[src/rtl/obi_sram_bank_ctrl_if.sv]
// rtl/obi_sram_bank_ctrl_if.sv - OBI request/response bundle between the system bus and one RAM bank
interface obi_sram_bank_ctrl_if;
    logic        req;
    logic        we;
    logic [3:0]  be;
    logic [31:0] addr;
    logic [31:0] wdata;
    logic        gnt;
    logic        rvalid;
    logic [31:0] rdata;

    modport master (
        output req, we, be, addr, wdata,
        input  gnt, rvalid, rdata
    );

    modport slave (
        input  req, we, be, addr, wdata,
        output gnt, rvalid, rdata
    );
endinterface

[src/rtl/obi_sram_bank_ctrl.sv]
// rtl/obi_sram_bank_ctrl.sv - OBI slave to single-port SRAM bank with sleep/retention handshake
// Optional byte parity on the SRAM data path: define OBI_SRAM_PARITY_EN.
module obi_sram_bank_ctrl #(
    parameter int NUM_WORDS   = 8192,
    parameter int RD_LAT      = 1,
    parameter int WAKE_CYCLES = 4,
    localparam int ADDR_W     = $clog2(NUM_WORDS)
) (
    input  logic                  clk_i,
    input  logic                  rst_i,
    obi_sram_bank_ctrl_if.slave   obi,
    output logic                  sram_req_o,
    output logic                  sram_we_o,
    output logic [ADDR_W-1:0]     sram_addr_o,
    output logic [3:0]            sram_be_o,
`ifdef OBI_SRAM_PARITY_EN
    output logic [35:0]           sram_wdata_o,
    input  logic [35:0]           sram_rdata_i,
    output logic                  parity_err_o,
    output logic [7:0]            parity_err_cnt_o,
`else
    output logic [31:0]           sram_wdata_o,
    input  logic [31:0]           sram_rdata_i,
`endif
    output logic                  sram_sleep_o,
    input  logic                  sleep_req_i,
    output logic                  sleep_ack_o
);

    typedef enum logic [1:0] {
        ST_ACTIVE = 2'd0,
        ST_DRAIN  = 2'd1,
        ST_SLEEP  = 2'd2,
        ST_WAKE   = 2'd3
    } state_t;

    state_t            state, state_n;
    logic [7:0]        wake_cnt, wake_cnt_n;
    logic [RD_LAT-1:0] pipe_vld;
    logic [RD_LAT-1:0] pipe_wr;
    logic              sleep_q;
    logic              accept;
    logic              rsp_is_read;

    // Address bits above the bank and the byte offset are decoded upstream.
    logic unused_addr_bits;
    assign unused_addr_bits = ^{obi.addr[31:ADDR_W+2], obi.addr[1:0]};

    assign obi.gnt      = obi.req && (state == ST_ACTIVE);
    assign accept       = obi.req && obi.gnt;

    assign sram_req_o   = accept;
    assign sram_we_o    = obi.we;
    assign sram_addr_o  = obi.addr[ADDR_W+1:2];
    assign sram_be_o    = obi.we ? obi.be : 4'hF;

`ifdef OBI_SRAM_PARITY_EN
    assign sram_wdata_o = {^obi.wdata[31:24], ^obi.wdata[23:16],
                           ^obi.wdata[15:8],  ^obi.wdata[7:0], obi.wdata};
`else
    assign sram_wdata_o = obi.wdata;
`endif

    // The oldest pipeline stage lines up with the SRAM read data.
    assign obi.rvalid   = pipe_vld[RD_LAT-1];
    assign rsp_is_read  = pipe_vld[RD_LAT-1] && !pipe_wr[RD_LAT-1];
    assign obi.rdata    = rsp_is_read ? sram_rdata_i[31:0] : 32'h0;

    assign sram_sleep_o = sleep_q;
    assign sleep_ack_o  = sleep_q;

    always_comb begin
        state_n    = state;
        wake_cnt_n = wake_cnt;
        unique case (state)
            ST_ACTIVE: begin
                if (sleep_req_i) state_n = ST_DRAIN;
            end
            ST_DRAIN: begin
                if (!sleep_req_i)          state_n = ST_ACTIVE;
                else if (pipe_vld == '0)   state_n = ST_SLEEP;
            end
            ST_SLEEP: begin
                if (!sleep_req_i) begin
                    state_n    = ST_WAKE;
                    wake_cnt_n = 8'(WAKE_CYCLES - 1);
                end
            end
            ST_WAKE: begin
                if (wake_cnt == 8'd0) state_n    = ST_ACTIVE;
                else                  wake_cnt_n = wake_cnt - 8'd1;
            end
            default: state_n = ST_ACTIVE;
        endcase
    end

    always_ff @(posedge clk_i) begin
        if (rst_i) begin
            state    <= ST_ACTIVE;
            wake_cnt <= 8'd0;
            pipe_vld <= '0;
            pipe_wr  <= '0;
            sleep_q  <= 1'b0;
        end else begin
            state    <= state_n;
            wake_cnt <= wake_cnt_n;
            sleep_q  <= (state_n == ST_SLEEP);
            pipe_vld[0] <= accept;
            pipe_wr[0]  <= obi.we;
            for (int i = 1; i < RD_LAT; i++) begin
                pipe_vld[i] <= pipe_vld[i-1];
                pipe_wr[i]  <= pipe_wr[i-1];
            end
        end
    end

`ifdef OBI_SRAM_PARITY_EN
    logic [3:0] par_mismatch;

    always_comb begin
        par_mismatch = '0;
        for (int k = 0; k < 4; k++) begin
            par_mismatch[k] = (^sram_rdata_i[8*k +: 8]) ^ sram_rdata_i[32+k];
        end
    end

    assign parity_err_o = rsp_is_read && (par_mismatch != 4'h0);

    always_ff @(posedge clk_i) begin
        if (rst_i) begin
            parity_err_cnt_o <= 8'd0;
        end else if (parity_err_o && (parity_err_cnt_o != 8'hFF)) begin
            parity_err_cnt_o <= parity_err_cnt_o + 8'd1;
        end
    end
`endif

endmodule

[src/flat_wrapper.sv]
// flat-port wrapper written by rule: the top's interface ports become plain ports
module obi_sram_bank_ctrl_flat 
#(
    parameter int NUM_WORDS   = 8192,
    parameter int RD_LAT      = 1,
    parameter int WAKE_CYCLES = 4,
    localparam int ADDR_W     = $clog2(NUM_WORDS)
)
  (clk_i, rst_i, sram_req_o, sram_we_o, sram_addr_o, sram_be_o, sram_wdata_o, sram_rdata_i, sram_sleep_o, sleep_req_i, sleep_ack_o, obi_req, obi_we, obi_be, obi_addr, obi_wdata, obi_gnt, obi_rvalid, obi_rdata);
  obi_sram_bank_ctrl_if obi_i ();
  input  logic clk_i;
  input  logic rst_i;
  output logic sram_req_o;
  output logic sram_we_o;
  output logic [ADDR_W-1:0] sram_addr_o;
  output logic [3:0] sram_be_o;
  output logic [31:0] sram_wdata_o;
  input  logic [31:0] sram_rdata_i;
  output logic sram_sleep_o;
  input  logic sleep_req_i;
  output logic sleep_ack_o;
  input wire logic [$bits(obi_i.req)-1:0] obi_req;
  input wire logic [$bits(obi_i.we)-1:0] obi_we;
  input wire logic [$bits(obi_i.be)-1:0] obi_be;
  input wire logic [$bits(obi_i.addr)-1:0] obi_addr;
  input wire logic [$bits(obi_i.wdata)-1:0] obi_wdata;
  output wire logic [$bits(obi_i.gnt)-1:0] obi_gnt;
  output wire logic [$bits(obi_i.rvalid)-1:0] obi_rvalid;
  output wire logic [$bits(obi_i.rdata)-1:0] obi_rdata;
  assign obi_i.req = obi_req;
  assign obi_i.we = obi_we;
  assign obi_i.be = obi_be;
  assign obi_i.addr = obi_addr;
  assign obi_i.wdata = obi_wdata;
  assign obi_gnt = obi_i.gnt;
  assign obi_rvalid = obi_i.rvalid;
  assign obi_rdata = obi_i.rdata;
  obi_sram_bank_ctrl #(.NUM_WORDS(NUM_WORDS), .RD_LAT(RD_LAT), .WAKE_CYCLES(WAKE_CYCLES)) u_core (.clk_i(clk_i), .rst_i(rst_i), .obi(obi_i), .sram_req_o(sram_req_o), .sram_we_o(sram_we_o), .sram_addr_o(sram_addr_o), .sram_be_o(sram_be_o), .sram_wdata_o(sram_wdata_o), .sram_rdata_i(sram_rdata_i), .sram_sleep_o(sram_sleep_o), .sleep_req_i(sleep_req_i), .sleep_ack_o(sleep_ack_o));
endmodule
[config.mk]
export PLATFORM = ihp-sg13g2
export DESIGN_NAME = obi_sram_bank_ctrl_flat
export DESIGN_NICKNAME = d
export VERILOG_FILES = /design/src/rtl/obi_sram_bank_ctrl_if.sv /design/src/rtl/obi_sram_bank_ctrl.sv /design/src/flat_wrapper.sv
export SDC_FILE = /design/constraint.sdc
export NUM_CORES = 1
export LEC_CHECK = 0
export BUFFER_PORTS_ARGS = -buffer_cell sg13g2_buf_2
export CAP_MARGIN = 40
export CORE_AREA = 18 18 101 104
export CTS_CLUSTER_DIAMETER = 30
export DETAILED_ROUTE_END_ITERATION = 12
export DIE_AREA = 0 0 119 122
export GPL_ROUTABILITY_DRIVEN = 1
export PLACE_DENSITY = 0.75
export SETUP_SLACK_MARGIN = 0.5
export SYNTH_ARGS = -nofsm -noshare
export SYNTH_HDL_FRONTEND = slang
export SYNTH_SLANG_ARGS = --single-unit
export TNS_END_PERCENT = 1
[constraint.sdc]
create_clock -name clk_i -period 1.3 [get_ports clk_i]
set_clock_uncertainty 0.2 [all_clocks]
set_input_delay 0.13 -clock clk_i [delete_from_list [all_inputs] [get_ports clk_i]]
set_output_delay 0.13 -clock clk_i [all_outputs]
set_load 0.005 [all_outputs]
==> run summary, run 1 <==
Max-cap violations - 0
CP peak stage delay - 0.19 ns
Drt initial violations - 69
Largest net degree at the start of global routing - 9
Most used routing layer - Metal2
H-tree depth - 1
Worst-Margin Slew - 0.1591 ns
Outcome - finished, violations left
Slowest-stage cell, CP - dfrbpq_2
Gr usage total - 4.698%
Final net count - 344
Final setup fails - 0
Distinct cells, synth - 24
CP Class - reg2out
Drt pass-1 iters - 4
Mean Syn Cell Area - 11.60 µm²
Placed cell count - 222
Total Power - 0.9262 mW
Worst Hold Class - in2reg
Rows - 22
Initial core utilization - 29.23%
IO Port Bufs - 82
DRC - 0
N_taps - 0
Fin crit share - 87.44%
FILL cells - 462
Antenna viol nets, final - 0
Via/cell ratio - 4.966
Root buffer cell - buf_4
Pwr per Cell Area - 334.3 mW/mm²
Startpoint types - flip-flop
Relative slew slack - 93.66%
Required time worst endpoint - 0.97 ns
Pleak - 269.1 nW
CP endpoint kind - output port
WL per Instance - 23.13 µm
Die span in y - 122 µm
Max-fanout violation count - 0
Tmin final - 1.137 ns
CP arrival - 0.81 ns
Area grow syn2layout - 38.07%
Vias - 1,182
Max Transition Viols Final - 0
Most used cell, CP - buf_8
Metal3 track demand over resource - 7.481%
Drt total wl - 5504 µm
Hold_ws - -0.06355 ns
Seq cells post-synth - 13
Clock Latency Late Sink - 0.18 ns
CP max FO - 6
Placeable Area - 0.006866 mm²
Cell family with most CP delay - buffers and inverters
CTS Hold Bufs - 1
Vias in the first global route - 1,107
Global-route wire length before repair - 7502 µm
Worst vdd ir - 0.004169 V
Max Clk Rate - 879.7 MHz
Clk slew on worst S/H paths - 0.05 ns
Crit-path cells - nor2b_2, buf_8, buf_8, and2_1, buf_2
Metal2 usage - 11.59%
Die footprint - 0.01452 mm²
Cts bufs inserted - 3
Failing checks - negative hold slack
Non-filler cells, final - 238
Syn Inst Count - 173
Fraction of layout cells with a size suffix above 1 - 43.28%
Yosys warnings - 1
RSZ-0062 raised after global routing - true
Fin. Hold Viols - 4
Sequential fraction of the synthesis area - 31.74%
Clk buf depth - 2
Synthesized area - 0.002007 mm²
CTS sink count - 13
Overflow after GRT - 0
CP Buf/Inv Count - 3
Ant. Diodes - 0
IO Pins - 192
CTS tree - done
Initial antenna violation count - 0
GR Layer Usage Metal4 - 0.3398%
Hpwl dp - 4518 µm
Final GP Congestion - 0.5486
Fin Setup TNS - 0 ns
Die Width - 119 µm
==> worst reg2reg max path: cells and delay by family, from the launching register on <==
family	cells	stage delay, ns
and+or+nand+nor	2	0.26
DFF	1	0.21
AOI/OAI and AO/OA	1	0.17
buffers and inverters	1	0.13
==> routing by layer <==
metal | routed length [µm] | up-vias
Metal1 | - | 639
Metal2 | 2989 | 507
Metal3 | 2318 | 36
Metal4 | 197 | 0
Metal5 | 0 | -
==> path summary, 6_finish.rpt <==
path	end	cells past startpoint	slack, ns	start
setup reg to reg	u_core.wake_cnt[3]	4	0.19	u_core.wake_cnt[1]
setup / recovery	obi_rdata[7]	5	0.16	u_core.obi.rvalid
hold / removal	u_core.pipe_wr	2	-0.06	obi_we
hold reg to reg	u_core.wake_cnt[7]	2	0.10	u_core.wake_cnt[7]
==> power by group <==
| part | switching (mW) | total, mW | internal (mW) |
|---|---|---|---|
| combinational | 0.0782 | 0.194 | 0.116 |
| clock | 0.0843 | 0.172 | 0.0874 |
| sequential | 0.00594 | 0.560 | 0.554 |
| total | 0.168 | 0.926 | 0.757 |
==> kinds of logic after synthesis <==
logic type / after synthesis / share of synthesized area [%]
and+or+nand+nor: 78 / 35.80
other: 1 / 0.3617
buffers and inverters: 60 / 21.25
DFF: 13 / 31.74
AOI/OAI and AO/OA: 21 / 10.85
==> cells in the final DEF (no fill, tap or decap), types with 4 or more instances in the layout <==
master	netlist	layout
a21oi_1	9	9
and2_1	35	35
buf_1	53	13
buf_2	1	84
buf_8	0	5
dfrbpq_1	13	10
inv_1	6	7
nand2_1	6	5
nand2b_1	7	7
nand3_1	4	4
nor2_1	9	9
o21ai_1	6	6
tiehi	1	13
==> flip-flops by register name (all words and copies together) (netlist names) <==
| signal | count |
|---|---|
| u_core.wake_cnt | 8 |
| u_core.state | 2 |
| u_core.obi.rvalid | 1 |
| u_core.pipe_wr | 1 |
| u_core.sleep_ack_o | 1 |
==> Yosys cell counts <==
library cell	n	area, µm²
a21o_1	3	38.10
a21oi_1	9	81.65
a221oi_1	3	43.55
and2_1	35	317.5
and3_1	1	12.70
and4_1	1	14.52
buf_1	53	384.7
buf_2	1	9.072
dfrbpq_1	13	636.9
inv_1	6	32.66
nand2_1	6	43.55
nand2b_1	7	63.50
nand3_1	4	36.29
nand4_1	2	21.77
nor2_1	9	65.32
nor2_2	1	10.89
nor2b_1	4	36.29
nor3_1	2	18.14
nor3_2	2	32.66
nor4_1	2	21.77
o21ai_1	6	54.43
or2_2	1	10.89
or3_1	1	12.70
tiehi	1	7.258
==> metrics by stage <==
stage	cell area (µm²)	setup slack [ns]	util (%)
after floorplan	2097	0.2357	-
after global placement	2529	0.1725	36.84
after detailed placement	2529	0.1569	36.84
after CTS	2702	0.1570	39.35
after global routing	2771	0.1060	40.35
final	2771	0.1633	40.35
==> layout make-up <==
| class | count | area [µm²] | area share (%) |
|---|---|---|---|
| repair buffers | 103 | 990.7 | 35.76 |
| inverters | 6 | 32.66 | 1.179 |
| clock inverters | 1 | 5.443 | 0.1965 |
| flip-flops and latches | 13 | 642.3 | 23.18 |
| multi-input cells | 99 | 961.6 | 34.71 |
| tie cells | 13 | 94.35 | 3.405 |
| clock buffers | 3 | 43.55 | 1.572 |
==> repair_timing <==
action	CTS	global route
setup buffers	4	7
hold endpoints to repair	4	4
pin swaps	1	5
resized for setup	14	4
setup endpoints to repair	47	49
Note: power is estimated with default switching activity, not from simulation.
==> inputs of run 2 (changes only) <==
--- a/config.mk
+++ b/config.mk
@@ -8,6 +8,7 @@
 export BUFFER_PORTS_ARGS = -buffer_cell sg13g2_buf_2
 export CAP_MARGIN = 40
 export CORE_AREA = 18 18 101 104
+export CTS_BUF_LIST = sg13g2_buf_2
 export CTS_CLUSTER_DIAMETER = 30
 export DETAILED_ROUTE_END_ITERATION = 12
 export DIE_AREA = 0 0 119 122
==> constraint.sdc (replaced) <==
create_clock -name clk_i -period 1.3 [get_ports clk_i]
set_clock_uncertainty 0.2 [all_clocks]
set_input_delay 0.195 -clock clk_i [delete_from_list [all_inputs] [get_ports clk_i]]
set_output_delay 0.195 -clock clk_i [all_outputs]
set_load 0.005 [all_outputs]
==> run 2 against run 1 <==
Against the previous run: the flow still finishes with violations (negative hold slack); worst setup slack worse by 0.087 ns; critical path depth unchanged; die area unchanged; power down 5.2%; cell area down 2.6%; critical endpoint is now obi_rdata[4]; flip-flop and latch count unchanged; sequential share of layout area up 0.62 points; non-clock buffer count down 9; sequential power about the same; count of clock-buffer cells in the layout unchanged; fmax down 7.1%.
==> run summary, run 2 (same netlist as run 1, synthesis figures left out) <==
CP peak stage delay - 0.20 ns (was 0.19 ns)
Max Transition Viols Final - 0 (unchanged)
N_taps - 0 (unchanged)
Register area - 642.3 µm² (unchanged)
Startpoint types - flip-flop (unchanged)
Total Power - 0.8777 mW (was 0.9262 mW)
CP Class - reg2out (unchanged)
Max reg flops - 8 (unchanged)
Leading cell type in the layout, fill and taps excluded - buf_2 (unchanged)
Metal4 Wirelength - 120 µm (was 197 µm)
CP endpoint kind - output port (unchanged)
Initial antenna violation count - 0 (unchanged)
Clock Latency Late Sink - 0.17 ns (was 0.18 ns)
Fin crit share - 94.13% (was 87.44%)
Overflow after GRT - 0 (unchanged)
Vias - 1,181 (was 1,182)
Worst-Margin Slew - 0.1946 ns (was 0.1591 ns)
Pwr per Cell Area - 325.3 mW/mm² (was 334.3 mW/mm²)
Drt initial violations - 71 (was 69)
Fin. Hold Viols - 3 (was 4)
Hold_ws - -0.04301 ns (was -0.06355 ns)
Largest net degree at the start of global routing - 9 (unchanged)
Worst Hold Class - in2reg (unchanged)
Metal2 wire length - 2989 µm (unchanged)
Global-route wire length before repair - 7365 µm (was 7502 µm)
H-tree depth - 1 (unchanged)
Vias in the first global route - 1,091 (was 1,107)
Gr usage total - 4.576% (was 4.698%)
CP max FO - 7 (was 6)
CP arrival - 0.83 ns (was 0.81 ns)
Pleak - 274.6 nW (was 269.1 nW)
Commonest non-fill, non-tap cells in the layout - buf_2 (85), and2_1 (35), tiehi (13), dfrbpq_1 (10) (was buf_2 (84), and2_1 (35), buf_1 (13), tiehi (13), dfrbpq_1 (10))
Antenna viol nets, final - 0 (unchanged)
IO Pins - 192 (unchanged)
Outcome - finished, violations left (unchanged)
Max-cap violations - 0 (unchanged)
Rows - 22 (unchanged)
Area grow syn2layout - 34.45% (was 38.07%)
Tmin final - 1.224 ns (was 1.137 ns)
CTS tree - done (unchanged)
Drt pass-1 iters - 4 (unchanged)
Initial core utilization - 29.23% (unchanged)
Failing checks - negative hold slack (unchanged)
Non-filler cells, final - 229 (was 238)
WL per Instance - 23.63 µm (was 23.13 µm)
Fin Setup TNS - 0 ns (unchanged)
Metal3 Wirelength - 2247 µm (was 2318 µm)
IO Port Bufs - 82 (unchanged)
Via/cell ratio - 5.157 (was 4.966)
Ant. Diodes - 0 (unchanged)
Multi-input logic area - 939.9 µm² (was 961.6 µm²)
Max Clk Rate - 817.2 MHz (was 879.7 MHz)
Worst vdd ir - 0.002626 V (was 0.004169 V)
Clk buf depth - 2 (unchanged)
Max-fanout violation count - 0 (unchanged)
Die Width - 119 µm (unchanged)
Die span in y - 122 µm (unchanged)
Cts bufs inserted - 3 (unchanged)
Hpwl dp - 4587 µm (was 4518 µm)
Placed cell count - 223 (was 222)
Cell family with most CP delay - buffers and inverters (unchanged)
Most flop-heavy register - u_core.wake_cnt (unchanged)
Placeable Area - 0.006866 mm² (unchanged)
Top flop regs - u_core.wake_cnt (8), u_core.state (2) (unchanged)
Final GP Congestion - 0.5485 (was 0.5486)
Required time worst endpoint - 0.90 ns (was 0.97 ns)
Crit-path cells - nor2b_2, buf_8, buf_16, and2_1, buf_2 (was nor2b_2, buf_8, buf_8, and2_1, buf_2)
FILL cells - 462 (unchanged)
DRC - 0 (unchanged)
Final setup fails - 0 (unchanged)
Final net count - 335 (was 344)
Drt total wl - 5412 µm (was 5504 µm)
CTS sink count - 13 (unchanged)
Die footprint - 0.01452 mm² (unchanged)
CP Buf/Inv Count - 3 (unchanged)
Root buffer cell - buf_2 (was buf_4)
Fraction of layout cells with a size suffix above 1 - 42.79% (was 43.28%)
Slowest-stage cell, CP - dfrbpq_2 (unchanged)
Relative slew slack - 92.24% (was 93.66%)
Clk slew on worst S/H paths - 0.08 ns (was 0.05 ns)
RSZ-0062 raised after global routing - true (unchanged)
Post-layout util - 39.30% (was 40.35%)
[run 2: worst paths after layout]
| kind | start | endpoint | slack [ns] | cells past startpoint |
|---|---|---|---|---|
| worst max-delay path | u_core.obi.rvalid | obi_rdata[4] | 0.08 | 5 |
| worst max register to register | u_core.wake_cnt[1] | u_core.wake_cnt[5] | 0.10 | 4 |
| worst min register to register | u_core.wake_cnt[7] | u_core.wake_cnt[7] | 0.11 | 2 |
| worst min-delay path | rst_i | u_core.pipe_wr | -0.04 | 2 |
[run 2: power breakdown]
part           switching, mW  total [mW]  internal (mW)
logic                 0.0766       0.191          0.115
clock network         0.0806       0.130         0.0487
registers            0.00712       0.557          0.550
total                  0.164       0.878          0.713
[run 2: layout make-up]
class | instances | area share, %
repair buffers | 94 | 35.44
multi-input cells | 99 | 34.84
flip-flops and latches | 13 | 23.81
tie cells | 13 | 3.497
inverters | 6 | 1.210
clock buffers | 3 | 1.009
clock inverters | 1 | 0.2017
[run 2: worst register-to-register path, stage by stage (launching register included)]
cell and delay (ns):
dfrbpq_2 0.22, nor3_2 0.16, buf_1 0.16, nand4_1 0.16
a221oi_1 0.17
[run 2: what timing repair did]
item                                    in CTS  in global routing
pin swaps                                    0                  1
hold endpoints to repair                     3                  3
endpoints found under the setup margin      53                 53
setup buffers                                1                  1
resized for setup                           12                  1
cloned                                       0                  0
[run 2: metal layers]
| layer | part of all wire, % | track usage, % | vias up |
|---|---|---|---|
| Metal1 | - | - | 618 |
| Metal5 | 1.0 | 0 | - |
| Metal4 | 2.2 | 0.3398 | 2 |
| Metal3 | 42 | 7.332 | 31 |
| Metal2 | 55 | 11.21 | 530 |
[run 2: per-stage QoR]
stage / area [µm²] / worst slack (ns) / hold WS [ns]
floorplan: 2097 / 0.2357 / 0.06748
global placement: 2538 / 0.1702 / 0.08865
detailed placement: 2538 / 0.1433 / 0.08695
CTS: 2669 / 0.07167 / -0.05087
global route: 2698 / 0.01775 / -0.06277
finish: 2698 / 0.07635 / -0.04301
==> inputs of run 3 (changes only) <==
--- a/config.mk
+++ b/config.mk
@@ -5,7 +5,7 @@
 export SDC_FILE = /design/constraint.sdc
 export NUM_CORES = 1
 export LEC_CHECK = 0
-export BUFFER_PORTS_ARGS = -buffer_cell sg13g2_buf_2
+export BUFFER_PORTS_ARGS = -buffer_cell sg13g2_buf_1
 export CAP_MARGIN = 40
 export CORE_AREA = 18 18 101 104
 export CTS_BUF_LIST = sg13g2_buf_2
==> run 3 against run 2 <==
Against the previous run: the flow now finishes without violations; highest routed layer is now Metal4; fmax hardly changed; largest power group unchanged; register-to-register slack better by 0.04 ns; count of clock-buffer cells in the layout stayed put; worst setup slack gained 0.00061 ns; cell area down 6.1%.
==> run summary, run 3 (same netlist as run 1, synthesis figures left out) <==
Startpoint types - flip-flop (unchanged)
Die span in y - 122 µm (unchanged)
Initial antenna violation count - 0 (unchanged)
Clk buf depth - 2 (unchanged)
Leading cell type in the layout, fill and taps excluded - buf_1 (was buf_2)
H-tree depth - 1 (unchanged)
CP Class - reg2out (unchanged)
RSZ-0062 raised after global routing - true (unchanged)
Clk slew on worst S/H paths - 0.08 ns (about the same)
Rows - 22 (unchanged)
Pwr per Cell Area - 335.8 mW/mm² (was 325.3 mW/mm²)
Non-filler cells, final - 230 (was 229)
Pleak - 279.7 nW (was 274.6 nW)
IO Pins - 192 (unchanged)
Vias - 1,156 (was 1,181)
Fraction of layout cells with a size suffix above 1 - 8.696% (was 42.79%)
Drt initial violations - 114 (was 71)
Max reg flops - 8 (unchanged)
CP arrival - 0.83 ns (about the same)
Hpwl dp - 4508 µm (was 4587 µm)
Largest net degree at the start of global routing - 9 (unchanged)
IO Port Bufs - 82 (unchanged)
Ant. Diodes - 0 (unchanged)
Area grow syn2layout - 26.31% (was 34.45%)
Commonest non-fill, non-tap cells in the layout - buf_1 (86), and2_1 (35), tiehi (13), dfrbpq_1 (10) (was buf_2 (85), and2_1 (35), tiehi (13), dfrbpq_1 (10))
Outcome - completed (was finished, violations left)
Max-cap violations - 0 (unchanged)
Clock Latency Late Sink - 0.18 ns (was 0.17 ns)
Overflow after GRT - 0 (unchanged)
Worst-Margin Slew - 0.1904 ns (was 0.1946 ns)
Drt total wl - 5211 µm (was 5412 µm)
Max-fanout violation count - 0 (unchanged)
Final net count - 336 (was 335)
Gr usage total - 4.597% (was 4.576%)
Fin. Hold Viols - 0 (was 3)
Placeable Area - 0.006866 mm² (unchanged)
Fin Setup TNS - 0 ns (unchanged)
Relative slew slack - 92.41% (was 92.24%)
Global-route wire length before repair - 7459 µm (was 7365 µm)
Fin crit share - 94.08% (was 94.13%)
Max Clk Rate - 817.6 MHz (was 817.2 MHz)
Die footprint - 0.01452 mm² (unchanged)
Top flop regs - u_core.wake_cnt (8), u_core.state (2) (unchanged)
WL per Instance - 22.66 µm (was 23.63 µm)
Final GP Congestion - 0.5501 (was 0.5485)
Worst Hold Class - in2reg (unchanged)
Required time worst endpoint - 0.90 ns (about the same)
Final setup fails - 0 (unchanged)
Drt pass-1 iters - 4 (unchanged)
Die Width - 119 µm (unchanged)
Vias in the first global route - 1,095 (was 1,091)
Cts bufs inserted - 3 (unchanged)
CP endpoint kind - output port (unchanged)
CTS tree - done (unchanged)
Most flop-heavy register - u_core.wake_cnt (unchanged)
Placed cell count - 225 (was 223)
Tmin final - 1.223 ns (was 1.224 ns)
N_taps - 0 (unchanged)
CP peak stage delay - 0.21 ns (was 0.20 ns)
Antenna viol nets, final - 0 (unchanged)
DRC - 0 (unchanged)
CTS sink count - 13 (unchanged)
Slowest-stage cell, CP - dfrbpq_2 (unchanged)
Root buffer cell - buf_2 (unchanged)
CP max FO - 8 (was 7)
Crit-path cells - nor2b_2, buf_8, buf_8, and2_1, buf_2 (was nor2b_2, buf_8, buf_16, and2_1, buf_2)
Max Transition Viols Final - 0 (unchanged)
Initial core utilization - 29.23% (unchanged)
Worst vdd ir - 0.004154 V (was 0.002626 V)
Via/cell ratio - 5.026 (was 5.157)
Most used cell, CP - buf_8
==> run 3: cell count changes in the layout (fill, tap and decap cells not counted) <==
cell    previous run  this run
buf_8              3         6
buf_1              7        86
buf_2             85         6
buf_16             2         0
==> run 3: power by group <==
part	total, mW	internal (mW)	switching, mW
Clock	0.133	0.0488	0.0835
Combinational	0.163	0.0900	0.0728
Sequential	0.556	0.549	0.00660
==> run 3: area by class of cell <==
type	count	area (µm²)
fillers	468	4331
clock buffers	3	27.22
tie cells	13	94.35
inverters	6	32.66
multi-input cells	99	939.9
flip-flops and latches	13	642.3
clock inverters	1	5.443
repair buffers	95	792.9
==> run 3: through the flow <==
step	hold WS, ns	setup WS (ns)	cell area [µm²]	util [%]	power [mW]
finish	0.01968	0.07696	2535	36.92	0.8512
global route	0.002644	0.008319	2535	36.92	0.8955
CTS	0.01581	0.05651	2517	36.65	0.8565
detailed placement	0.08825	0.1303	2395	34.88	0.7119
global placement	0.08089	0.1628	2395	34.88	0.7084
floorplan	0.06748	0.2357	2097	-	0.6718
==> run 3: critical path: cells and delay by family, from the launching register on <==
family                 cells  cell delay, ns
buffers and inverters      3            0.26
and+or+nand+nor            2            0.20
DFF                        1            0.21
==> run 3: worst paths after layout <==
kind                                      endpoint          startpoint  depth (start not counted)  slack (ns)
worst max register to register  u_core.wake_cnt[6]  u_core.wake_cnt[2]                          5        0.14
worst min-delay path               u_core.state[0]               rst_i                          2        0.02
worst min register to register  u_core.wake_cnt[7]  u_core.wake_cnt[7]                          2        0.11
worst max-delay path                 obi_rdata[14]   u_core.obi.rvalid                          5        0.08
==> run 3: routing by layer <==
layer	GRT usage, %	routed length, µm
Metal5	0	0
Metal4	0.3398	163
Metal3	7.307	2239
Metal2	11.35	2808
==> run 3: repair_timing <==
| item | CTS | global route |
|---|---|---|
| hold buffers | 0 | 0 |
| setup buffers | 1 | 0 |
| gates resized for setup | 14 | 3 |
| pin swaps | 0 | 1 |
| setup endpoints to repair | 54 | 54 |
